===== src/rtl/uart_pkg.sv =====
// Shared UART definitions: FSM state encoding, data width, default timing.
// Used by both the receive and transmit halves of the console UART.
package uart_pkg;

  localparam int DATA_W     = 8;
  localparam int CLK_HZ_DEF = 10_000_000;
  localparam int BAUD_DEF   = 115_200;

  localparam logic [2:0] S_IDLE   = 3'd0;
  localparam logic [2:0] S_START  = 3'd1;
  localparam logic [2:0] S_DATA   = 3'd2;
  localparam logic [2:0] S_PARITY = 3'd3;
  localparam logic [2:0] S_STOP   = 3'd4;

endpackage


===== src/rtl/uart_rx_sync2.sv =====
// sync2: two-flop synchronizer for an asynchronous input, reset to RST_VAL.
// Ports: clk, rst (sync, active high), d (async in), q (synchronized out).
module sync2 #(
  parameter logic RST_VAL = 1'b1
) (
  input  logic clk,
  input  logic rst,
  input  logic d,
  output logic q
);

  logic meta;

  always_ff @(posedge clk) begin
    if (rst) begin
      meta <= RST_VAL;
      q    <= RST_VAL;
    end else begin
      meta <= d;
      q    <= meta;
    end
  end

endmodule


===== src/rtl/uart_rx.sv =====
// uart_rx: 8N1 serial receiver with mid-bit sampling and a one-entry
// holding register (VALID/ACK). Ports: CLK, RST (sync, active high),
// RX (async line), DATA, VALID, ACK, FERR, OVR, BUSY; PERR and the ODD
// parameter exist only when UART_RX_PARITY_EN is defined.
module uart_rx
  import uart_pkg::*;
#(
  parameter int CLK_HZ       = CLK_HZ_DEF,
  parameter int BAUD         = BAUD_DEF,
  parameter int CLKS_PER_BIT = CLK_HZ / BAUD,
  parameter int HALF_BIT     = CLKS_PER_BIT / 2
`ifdef UART_RX_PARITY_EN
  ,
  parameter bit ODD          = 1'b0
`endif
) (
  input  logic              CLK,
  input  logic              RST,
  input  logic              RX,
  output logic [DATA_W-1:0] DATA,
  output logic              VALID,
  input  logic              ACK,
  output logic              FERR,
  output logic              OVR,
`ifdef UART_RX_PARITY_EN
  output logic              PERR,
`endif
  output logic              BUSY
);

  localparam int CNT_W = $clog2(CLKS_PER_BIT + 1);
  localparam logic [CNT_W-1:0] BIT_END  = CNT_W'(CLKS_PER_BIT - 1);
  localparam logic [CNT_W-1:0] HALF_END = CNT_W'(HALF_BIT - 1);

`ifdef UART_RX_PARITY_EN
  localparam logic [2:0] S_AFTER_DATA = S_PARITY;
`else
  localparam logic [2:0] S_AFTER_DATA = S_STOP;
`endif

  logic              rxs;
  logic [2:0]        state;
  logic [CNT_W-1:0]  cnt;
  logic [2:0]        idx;
  logic [DATA_W-1:0] sh;
  logic              brk;
  logic              bit_end;
  logic              commit;
`ifdef UART_RX_PARITY_EN
  logic              par;
`endif

  sync2 #(.RST_VAL(1'b1)) u_sync (
    .clk (CLK),
    .rst (RST),
    .d   (RX),
    .q   (rxs)
  );

  assign bit_end = (cnt == BIT_END);
  assign commit  = (state == S_STOP) && bit_end;
  assign BUSY    = (state != S_IDLE);

  always_ff @(posedge CLK) begin
    if (RST) begin
      state <= S_IDLE;
      cnt   <= '0;
      idx   <= '0;
      sh    <= '0;
      brk   <= 1'b0;
`ifdef UART_RX_PARITY_EN
      par   <= 1'b0;
`endif
    end else begin
      unique case (state)
        S_IDLE: begin
          cnt <= '0;
          // After a framing error the line may still be in break;
          // wait for it to go high so the low level is not a new start.
          if (brk) begin
            if (rxs) brk <= 1'b0;
          end else if (!rxs) begin
            state <= S_START;
          end
        end
        S_START: begin
          if (cnt == HALF_END) begin
            cnt   <= '0;
            idx   <= '0;
            state <= rxs ? S_IDLE : S_DATA;
          end else begin
            cnt <= cnt + 1'b1;
          end
        end
        S_DATA: begin
          if (bit_end) begin
            cnt     <= '0;
            sh[idx] <= rxs;
            if (idx == 3'd7) state <= S_AFTER_DATA;
            else             idx   <= idx + 1'b1;
          end else begin
            cnt <= cnt + 1'b1;
          end
        end
`ifdef UART_RX_PARITY_EN
        S_PARITY: begin
          if (bit_end) begin
            cnt   <= '0;
            par   <= rxs;
            state <= S_STOP;
          end else begin
            cnt <= cnt + 1'b1;
          end
        end
`endif
        S_STOP: begin
          if (bit_end) begin
            cnt   <= '0;
            brk   <= ~rxs;
            state <= S_IDLE;
          end else begin
            cnt <= cnt + 1'b1;
          end
        end
        default: begin
          cnt   <= '0;
          state <= S_IDLE;
        end
      endcase
    end
  end

  // A commit always wins over ACK; a simultaneous ACK just consumes
  // the old byte, so overrun is only flagged when nobody took it.
  always_ff @(posedge CLK) begin
    if (RST) begin
      DATA  <= '0;
      VALID <= 1'b0;
      FERR  <= 1'b0;
      OVR   <= 1'b0;
`ifdef UART_RX_PARITY_EN
      PERR  <= 1'b0;
`endif
    end else if (commit) begin
      DATA  <= sh;
      VALID <= 1'b1;
      FERR  <= ~rxs;
      OVR   <= VALID & ~ACK;
`ifdef UART_RX_PARITY_EN
      PERR  <= par ^ (^sh) ^ ODD;
`endif
    end else if (ACK && VALID) begin
      VALID <= 1'b0;
      FERR  <= 1'b0;
      OVR   <= 1'b0;
`ifdef UART_RX_PARITY_EN
      PERR  <= 1'b0;
`endif
    end
  end

endmodule


===== config.mk =====
export PLATFORM = ihp-sg13g2
export DESIGN_NAME = uart_rx
export DESIGN_NICKNAME = d
export VERILOG_FILES = /design/src/rtl/uart_pkg.sv /design/src/rtl/uart_rx_sync2.sv /design/src/rtl/uart_rx.sv
export SDC_FILE = /design/constraint.sdc
export NUM_CORES = 1
export LEC_CHECK = 0
export ABC_AREA = 1
export BUFFER_PORTS_ARGS = -buffer_cell sg13g2_buf_2
export CORE_ASPECT_RATIO = 0.9
export CORE_MARGIN = 24
export CORE_UTILIZATION = 55
export DETAILED_ROUTE_END_ITERATION = 7
export PLACE_DENSITY_LB_ADDON = 0.15
export RECOVER_POWER = 25
export SYNTH_ARGS = -nofsm -noshare
export SYNTH_HDL_FRONTEND = slang
export SYNTH_SLANG_ARGS = --single-unit

===== constraint.sdc =====
create_clock -name CLK -period 1.6 [get_ports CLK]
set_input_delay 0.08 -clock CLK [delete_from_list [all_inputs] [get_ports CLK]]
set_output_delay 0.08 -clock CLK [all_outputs]
set_load 0.02 [all_outputs]

==> reports/qor.yml, run 1 <==
job:
  max-cap-violations: 0
detailed_routing:
  first_pass_iters: 4
  wirelength_metal2_um: 2710
  viasPerCell: 5.27
  drt_iter0_drc: 81
  wl_metal3_um: 2530
  drcViolationCount: 0
  wl_um: 5400
  vias: 1560
  ant_nets: 0
  wire_per_inst_um: 18.2
  dr_wl_metal4_um: 159
pwr:
  p_sw_frac: 0.227
  clockPowerShare: 0.208
  intPower_mw: 1.55
  seqPwrFrac: 0.615
  vdd_drop_max_v: 0.00741
  p_switching_mw: 0.457
  powerDensity_mw_per_mm2: 518
  pwr-share-comb: 0.177
  p_leak_nw: 119
  finalPower_mw: 2.01
floorplan:
  n_tap_cell: 0
  die_area_sq_mm: 0.0159
  core_region_area_sq_mm: 0.00558
  start_util: 0.602
  die_h_um: 122
  die_x_um: 130
  io_pins: 16
  fp-row-count: 18
synth:
  synth_top_area_share: 0.510
  yosysTopAreaCell: "dfrbpq_1"
  synthSimpleGateAreaFrac: 0.297
  netlist_instances: 230
  ys_types: 26
  synthTopCellsByArea: "dfrbpq_1 (51%), nand2_1 (8.6%), nor2_1 (7.8%)"
  synth_most_common_cell: "nand2_1"
  synthTopCellsByCount: "nand2_1 (40), nor2_1 (36), dfrbpq_1 (35), inv_1 (24), a21oi_1 (21)"
  synth_comb_area_leader: "simple AND/OR/NAND/NOR gates"
  synth_compound_area_frac: 0.108
  synth-xor-area-share: 0.0130
  seq_area_frac_synth: 0.510
  ys_warn_count: 1
  ys_ff_latch: 35
  syn-mean-instance-area_sq_um: 14.6
  synthFlopType: "dfrbpq_1"
  syn_area_sq_mm: 0.00336
  muxShareOfSynthArea: 0
placement:
  place_congestion: 0.495
  dpl_cell_area_sq_mm: 0.00371
  numPortBuffers: 15
  place_inst: 280
  hpwl_um: 4110
sta:
  fin_crit_ps: 1230
  setup_viol: 0
  fmax_mhz: 815
  hold_viol_final: 0
  relSlewSlack: 0.900
  drv_slew: 0
  clock_skew_ps: 4.55
  rsz0062_at_grt: "false"
  finalCritPeriodShare: 0.767
  drv_fanout: 0
  worst_slew_pin_slew_ps: 251
  setup_tns_ps: 0
setup_path:
  critPathRequiredTime_ps: 1690
  critical_path_class: "register to register"
  r2r_start: "cnt[2]"
  crit_family: "simple AND/OR/NAND/NOR gates"
  start_kind: "register"
  cp_slowest_stage_delay_ps: 240
  cp_max_fo: 7
  crit_arrival_ps: 1310
  cpMostUsedCell: "nor2_2"
  path_cells: "nand2_1, nor2_2, nand2_2, nor2_2, buf_1, o21ai_1, a21oi_1"
  cp-end-kind: "register"
  r2r_slack_ps: 370
  startpoint: "cnt[2]"
  slowest_stage: "dfrbpq_1"
  critPathBufInv: 1
hold_path:
  hp-class: "input pin to register"
  hold_start: "ACK"
global_routing:
  grt_pass1_wl_um: 9120
  grt_overflow: 0
  antenna_found_initial: 0
  grt_usage: 0.0517
  grt_pass1_vias: 1635
  grt_max_degree: 9
clocking:
  cts-root-buf: "buf_4"
  h-tree-depth: 3
  clkLatencyLatePin_ps: 230
  clkSinkCount: 35
  clock_path_buffers: 2
  post_cts_resize_count: 0
  hold_buffers: 1
  cts_setup_buffers: 0
  cts_buffers: 9
  path_clk_slew_ps: 40
  cts_tree: "done"
layout:
  fillers: 285
  instances_no_fill: 296
  register_area_sq_mm: 0.00171
  design_area_sq_mm: 0.00388
  diodes: 0
  drive_gt1_frac: 0.0878
  multi_input_area_sq_mm: 0.00141
  area_growth_pct: 15.5
  nets: 297
run_status:
  status: "complete, no violations"
[power by group through the flow]
stage	clock network, mW	registers (mW)	logic (mW)
floorplan	0	1.25	0.277
global placement	0	1.25	0.349
detailed placement	0	1.25	0.347
CTS	0.432	1.24	0.355
global route	0.467	1.24	0.412
finish	0.419	1.24	0.356
[final timing paths]
check,end,depth (start not counted)
setup / recovery,DATA[5],7
hold / removal,VALID,3
setup reg to reg,DATA[5],7
hold reg to reg,u_sync.q,1
[layout by cell type (no fill, tap or decap)]
master,Yosys,routed
nor3_2,3,3
buf_1,3,18
dlygate4sd3_1,0,2
nand3b_1,1,1
nand2_1,40,40
nand4_1,3,3
xnor2_1,3,3
dfrbpq_1,35,35
nor2b_1,4,4
a21oi_1,21,21
buf_4,1,9
inv_1,24,29
buf_2,0,4
tiehi,1,35
nand3_1,15,15
inv_4,1,1
and3_1,1,1
nand2b_1,4,4
inv_2,1,1
a221oi_1,1,1
o21ai_1,16,16
a21oi_2,1,1
nand2_2,4,4
nor3_1,5,5
nor2_1,36,36
nor2_2,3,3
nor4_1,1,1
[metal layers]
layer	global-route usage	up-vias	part of all wire
Metal5	0	-	0
Metal1	-	864	-
Metal2	0.121	658	0.50
Metal3	0.0897	38	0.47
Metal4	0	0	0.029
[worst min-delay path, stage by stage]
cell	delay [ps]
buf_2	60
nand2b_1	70
a21oi_1	60
[cell families (layout without fill, tap and decap cells)]
kind of cell           after synthesis  after routing
AND/OR/NAND/NOR                    120            120
other                                1             35
flip-flops                          35             35
AO/OA/AOI/OAI                       39             39
XOR/XNOR                             3              3
buffers and inverters               32             64
[per-stage QoR]
step	utilization	hold slack [ps]	worst slack, ps
finish	0.695	77.6	373
global route	0.695	74.8	253
CTS	0.696	15.4	365
detailed placement	0.665	236	439
global placement	0.665	233	464
floorplan	-	177	642
[state kept, by name, summed over array words and instances, names as in the netlist]
name,flops
sh,8
state,3
DATA,8
idx,3
brk,1
u_sync.meta,1
u_sync.q,1
FERR,1
VALID,1
cnt,7
OVR,1
[area by class of cell]
type,count,share of cell area
Clock buffer,9,0.0336
Timing Repair Buffer,24,0.0514
Sequential cell,35,0.442
Multi-Input combinational cell,162,0.363
Tie cell,35,0.0654
Inverter,26,0.0383
Clock inverter,5,0.00701
Power figures use the tool's default switching activity.
==> run 2: changes to the inputs <==
--- a/config.mk
+++ b/config.mk
@@ -5,7 +5,7 @@
 export SDC_FILE = /design/constraint.sdc
 export NUM_CORES = 1
 export LEC_CHECK = 0
-export ABC_AREA = 1
+export ABC_AREA = 0
 export BUFFER_PORTS_ARGS = -buffer_cell sg13g2_buf_2
 export CORE_ASPECT_RATIO = 0.9
 export CORE_MARGIN = 24
==> constraint.sdc (replaced) <==
create_clock -name CLK -period 1.2 [get_ports CLK]
set_input_delay 0.06 -clock CLK [delete_from_list [all_inputs] [get_ports CLK]]
set_output_delay 0.06 -clock CLK [all_outputs]
set_load 0.02 [all_outputs]
==> run 2 against run 1 <==
  * The flow now finishes with violations (negative setup slack)
  * Area after synthesis shrank 6.6%
  * Combinational power shrank 60%
  * Hold slack gained 60 ps
  * Via count shrank 1.9%
  * Routed wire length grew 5.9%
  * First-iteration DRC count shrank 3.7%
  * Sequential power grew 29%
  * Die area shrank 4.1%
  * Critical path type unchanged
  * Largest cell class unchanged
==> reports/qor.yml, run 2 <==
run_status:
  status: "finished, violations left"
  failed_checks: "negative setup slack"
pwr:
  vdd_drop_max_v: 0.00668  # -9.8%
  p_leak_nw: 100  # -16%
  powerDensity_mw_per_mm2: 571  # +10%
sta:
  setup_tns_ps: -364  # -364 ps
  fin_crit_ps: 1240  # +17.0 ps
  drv_fanout: 0  # unchanged
  relSlewSlack: 0.895  # -0.00439
  rsz0062_at_grt: "true"
  clock_skew_ps: 7.69  # +3.14 ps
  fmax_mhz: 804  # -1.4%
  hold_viol_final: 0  # unchanged
  setup_ws_ps: -43.5  # -417 ps
  drv_slew: 0  # unchanged
  worst_slew_pin_slew_ps: 262  # +11.0 ps
  setup_viol: 16  # +16
  finalCritPeriodShare: 1.04  # +0.270
layout:
  largestRegisters: "DATA: 8 flops, sh: 8 flops, cnt: 7 flops"
  design_area_sq_mm: 0.00407  # +4.9%
  layout_commonest_cell: "tiehi"
  area_growth_pct: 29.8
  drive_gt1_frac: 0.171  # +0.0835
  diodes: 0  # unchanged
  nets: 285  # -4.0%
  final_cell_mix: "tiehi (35), buf_1 (34), dfrbpq_1 (32)"
global_routing:
  grt_overflow: 0  # unchanged
  antenna_found_initial: 0  # unchanged
  grtUsagemetal2: 0.132  # +0.0101
  use_metal4: 0  # unchanged
  grt_pass1_wl_um: 9110  # about the same
  grt_pass1_vias: 1553  # -5.0%
  grt_usage: 0.0535  # +0.00183
  grt_max_degree: 9  # unchanged
  metal3_usage: 0.0873  # -0.00235
  grt_busiest_layer: "Metal2"
synth:
  synthTopCellsByCount: "dfrbpq_1 (35), nand2_1 (30), a21oi_1 (22), nor2_1 (11)"
  ys_types: 27  # +3.8%
  netlist_instances: 186  # -19%
  syn_area_sq_mm: 0.00314  # -6.6%
  synth_most_common_cell: "dfrbpq_1"
  seq_area_frac_synth: 0.546  # +0.0363
  synth_top_area_share: 0.546  # +0.0363
  synthTopCellsByArea: "dfrbpq_1 (55%), nand2_1 (6.9%), a21oi_1 (6.4%)"
  syn-mean-instance-area_sq_um: 16.9  # +15%
  synthFlopType: "dfrbpq_1"
  ys_ff_latch: 35  # unchanged
  yosysTopAreaCell: "dfrbpq_1"
  ys_warn_count: 1  # unchanged
floorplan:
  die_x_um: 128  # -2.1%
  fp-row-count: 18  # unchanged
  core_region_area_sq_mm: 0.00539  # -3.5%
  die_area_sq_mm: 0.0153  # -4.1%
  n_tap_cell: 0  # unchanged
  die_h_um: 120  # -2.1%
  start_util: 0.582  # -0.0195
  io_pins: 16  # unchanged
setup_path:
  cp-end-kind: "register"
  critical_path_class: "register to register"
  cp_max_fo: 4  # -3
  critPathRequiredTime_ps: 1310  # -380 ps
  r2r_slack_ps: -40  # -420 ps
  start_kind: "register"
  crit_arrival_ps: 1350  # +40 ps
detailed_routing:
  viasPerCell: 5.35  # +1.5%
  drcViolationCount: 0  # unchanged
  vias: 1530  # -1.9%
  ant_nets: 0  # unchanged
  first_pass_iters: 4  # unchanged
  wl_um: 5720  # +5.9%
  drt_iter0_drc: 78  # -3.7%
  wire_per_inst_um: 20.0  # +9.6%
placement:
  numPortBuffers: 15  # unchanged
  dpl_cell_area_sq_mm: 0.00372  # +0.24%
  dp_slack_ps: -67.2  # -506 ps
  hpwl_um: 4150  # +0.91%
  place_congestion: 0.534  # +7.9%
clocking:
  h-tree-depth: 3  # unchanged
  path_clk_slew_ps: 50  # about the same
  cts_tree: "done"
  cts_buffers: 9  # unchanged
  clkSinkCount: 35  # unchanged
  clkLatencyLatePin_ps: 220  # about the same
  clock_path_buffers: 2  # unchanged
  cts-root-buf: "buf_4"
job:
  max-cap-violations: 0  # unchanged
hold_path:
  hp-class: "input pin to register"
run 2: critical path: stages (launching register included):
cell and delay, ps:
dfrbpq_2 200, nand3_1 140, nor4_2 150, buf_2 130, nand3_1 130, buf_2 120
buf_2 80, a21oi_2 60, nor2b_2 100
run 2: cell type report:
type / instances / area [sq um]
Clock buffer: 11 / 145
Clock inverter: 5 / 27.2
Fill cell: 245 / 1320
Inverter: 7 / 38.1
Multi-Input combinational cell: 136 / 1400
Sequential cell: 35 / 1720
Tie cell: 35 / 254
Timing Repair Buffer: 57 / 490
run 2: through the flow:
stage	power, mW	instances	hold slack, ps	util
floorplan	1.69	220	151	-
global placement	1.73	258	225	0.691
global route	2.41	286	149	0.756
detailed placement	1.73	258	226	0.691
finish	2.33	286	138	0.756
CTS	2.32	282	2.59	0.740
run 2: logic make-up (layout without fill, tap and decap cells):
kind of cell | count (synthesis) | in the layout | share of synthesized area
buffers and inverters | 14 | 80 | 0.0283
and+or+nand+nor | 91 | 91 | 0.254
AOI/OAI and AO/OA | 30 | 30 | 0.0907
other | 1 | 35 | 0.00231
DFF | 35 | 35 | 0.546
muxes | 8 | 8 | 0.0462
xor gates and xnor gates | 7 | 7 | 0.0324
run 2: report_power, final:
group / switching, mW / internal (mW)
Combinational: 0.0888 / 0.0519
Clock: 0.283 / 0.306
Sequential: 0.00974 / 1.59
run 2: timing repair:
item | CTS | global route
setup buffers | 7 | 4
cloned | 0 | 0
setup endpoints to repair | 17 | 28
hold buffers | 1 | 1
endpoints found under the hold margin | 1 | 1
resized for setup | 3 | 11
pin swaps | 4 | 10
run 2: worst paths after layout:
| path | from | to | cells past startpoint |
|---|---|---|---|
| max | cnt[4] | idx[1] | 8 |
| min | RST | sh[2] | 3 |
| max reg2reg | cnt[4] | idx[1] | 8 |
| min reg2reg | u_sync.meta | u_sync.q | 1 |
run 2: layer usage:
layer,vias to the layer above,routed length (um)
Metal5,-,0
Metal4,0,134
Metal3,33,2600
Metal2,675,2980
Metal1,822,-
==> run 3: changes to the inputs <==
--- a/config.mk
+++ b/config.mk
@@ -5,7 +5,7 @@
 export SDC_FILE = /design/constraint.sdc
 export NUM_CORES = 1
 export LEC_CHECK = 0
-export ABC_AREA = 0
+export ABC_AREA = 1
 export BUFFER_PORTS_ARGS = -buffer_cell sg13g2_buf_2
 export CORE_ASPECT_RATIO = 0.9
 export CORE_MARGIN = 24
==> run 3 against run 2 <==
  * The flow now finishes without violations
  * Largest cell class unchanged
  * Clock skew shrank 3.3 ps
  * Die area grew 4.3%
  * Sequential cell count is the same
  * Count of clock-buffer cells in the layout shrank 2
==> reports/qor.yml, run 3 (same netlist as run 1, synthesis figures left out) <==
clocking:
  clock_path_buffers: 2  # unchanged
  clkSinkCount: 35  # unchanged
  cts_tree: "done"
  cts-root-buf: "buf_4"
  cts_buffers: 9  # unchanged
  h-tree-depth: 3  # unchanged
  path_clk_slew_ps: 40  # about the same
  clkLatencyLatePin_ps: 220  # about the same
sta:
  setup_tns_ps: 0  # +364 ps
  relSlewSlack: 0.901  # +0.00600
  hold_viol_final: 0  # unchanged
  fmax_mhz: 887  # +10%
  fin_crit_ps: 1130  # -117 ps
  setup_viol: 0  # -16
  drv_slew: 0  # unchanged
  hold_ws_ps: 65.9  # -72.2 ps
  clock_skew_ps: 4.41  # -3.28 ps
  worst_slew_pin_slew_ps: 247  # -15.0 ps
  drv_fanout: 0  # unchanged
  finalCritPeriodShare: 0.939  # -0.0973
detailed_routing:
  viasPerCell: 5.12  # -4.2%
  wl_um: 5600  # -2.0%
  ant_nets: 0  # unchanged
  vias: 1583  # +3.5%
  drcViolationCount: 0  # unchanged
  first_pass_iters: 4  # unchanged
  drt_iter0_drc: 79  # +1.3%
  wire_per_inst_um: 18.1  # -9.3%
setup_path:
  r2r_cells: 7  # -1
  r2r_end: "sh[6]"
  critical_path_class: "register to register"
  path_cells: "inv_1, nand3_1, nor2_2, nand2_2, nor2_1, nand2_1, a21oi_1"
  start_kind: "register"
  cp_max_fo: 5  # +1
  critPathRequiredTime_ps: 1300  # about the same
  cp-end-kind: "register"
  cp_slowest_stage_delay_ps: 240  # +40 ps
  crit_arrival_ps: 1230  # -120 ps
  r2r_slack_ps: 70  # +120 ps
  r2r_start: "state[0]"
  slowest_stage: "nand3_1"
run_status:
  status: "complete, no violations"
floorplan:
  start_util: 0.602  # +0.0195
  core_region_area_sq_mm: 0.00558  # +3.6%
  io_pins: 16  # unchanged
  die_h_um: 122  # +2.1%
  die_x_um: 130  # +2.2%
  fp-row-count: 18  # unchanged
  n_tap_cell: 0  # unchanged
  die_area_sq_mm: 0.0159  # +4.3%
global_routing:
  grt_usage: 0.0521  # -0.00139
  grt_overflow: 0  # unchanged
  grt_pass1_wl_um: 9130  # +0.23%
  grt_busiest_layer: "Metal2"
  antenna_found_initial: 0  # unchanged
  metal3_usage: 0.0897  # +0.00235
  grt_pass1_vias: 1627  # +4.8%
  use_metal4: 0  # unchanged
  grt_max_degree: 9  # unchanged
  grtUsagemetal2: 0.123  # -0.00803
layout:
  nets: 310  # +8.8%
  diodes: 0  # unchanged
  drive_gt1_frac: 0.113  # -0.0581
  design_area_sq_mm: 0.00400  # -1.8%
  layout_commonest_cell: "nand2_1"
  largestRegisters: "DATA: 8 flops, sh: 8 flops, cnt: 7 flops"
  final_cell_mix: "nand2_1 (38), tiehi (35), nor2_1 (35)"
  area_growth_pct: 19.0
  post-route-util: 0.716  # -0.0395
pwr:
  powerDensity_mw_per_mm2: 685  # +20%
  finalPower_mw: 2.74  # +18%
  p_leak_nw: 109  # +8.3%
  vdd_drop_max_v: 0.00638  # -4.5%
placement:
  hpwl_um: 4310  # +4.0%
  dpl_cell_area_sq_mm: 0.00377  # +1.3%
  place_congestion: 0.495  # -7.3%
  numPortBuffers: 15  # unchanged
job:
  max-cap-violations: 0  # unchanged
hold_path:
  hold_depth: 3  # unchanged
  hp-class: "input pin to register"
  hold_start: "ACK"
  whs_endpoint: "VALID"
## run 3: cell types whose count changed in the layout (fill, tap and decap cells not counted), sizes merged, moves of 6 or more
cell   before  now
buf        66   44
mux2        8    0
o21ai       5   16
nor2b      10    4
nor2       11   39
inv        12   31
nand2      30   44
## run 3: routing by layer
metal,vias up,routed length (um)
Metal5,-,0
Metal1,891,-
Metal3,22,2700
Metal4,0,118
Metal2,670,2780
## run 3: what timing repair did
| item | in CTS | in global routing |
|---|---|---|
| endpoints found under the setup margin | 0 | 9 |
| hold buffers | 2 | 0 |
| resized for setup | 0 | 6 |
| hold endpoints to repair | 4 | 0 |
| setup buffers | 0 | 6 |
## run 3: area by class of cell
cell class,instances,area [sq um]
Sequential cell,35,1720
Fill cell,299,1580
Multi-Input combinational cell,162,1420
Timing Repair Buffer,37,299
Tie cell,35,254
Inverter,26,149
Clock buffer,9,131
Clock inverter,5,27.2
## run 3: through the flow
step / std cells / setup slack, ps
floorplan: 264 / 242
global placement: 287 / 86.9
detailed placement: 287 / 100
CTS: 303 / 93.6
global route: 309 / -33.6
finish: 309 / 73.2
## run 3: worst max-delay path by stage
stage               depth (start not counted)  startpoint  slack (ps)        to
floorplan                                   7      cnt[2]         240      FERR
global placement                            7    state[2]          90  state[0]
detailed placement                          7      cnt[2]         100   DATA[4]
CTS                                         9      cnt[0]          90  state[0]
global route                                7    state[0]         -30     sh[1]
finish                                      7    state[0]          70     sh[6]
## run 3: critical path, delay by kind of cell, from the launching register on
family                 cells  cell delay [ps]
and+or+nand+nor            5              650
buffers and inverters      1               90
AOI/OAI and AO/OA          1               80
DFF                        1              200
## run 3: report_power, final
group          internal (mW)  switching, mW
combinational          0.197          0.339
sequential              1.63         0.0268
clock                  0.287          0.265
total                   2.11          0.631
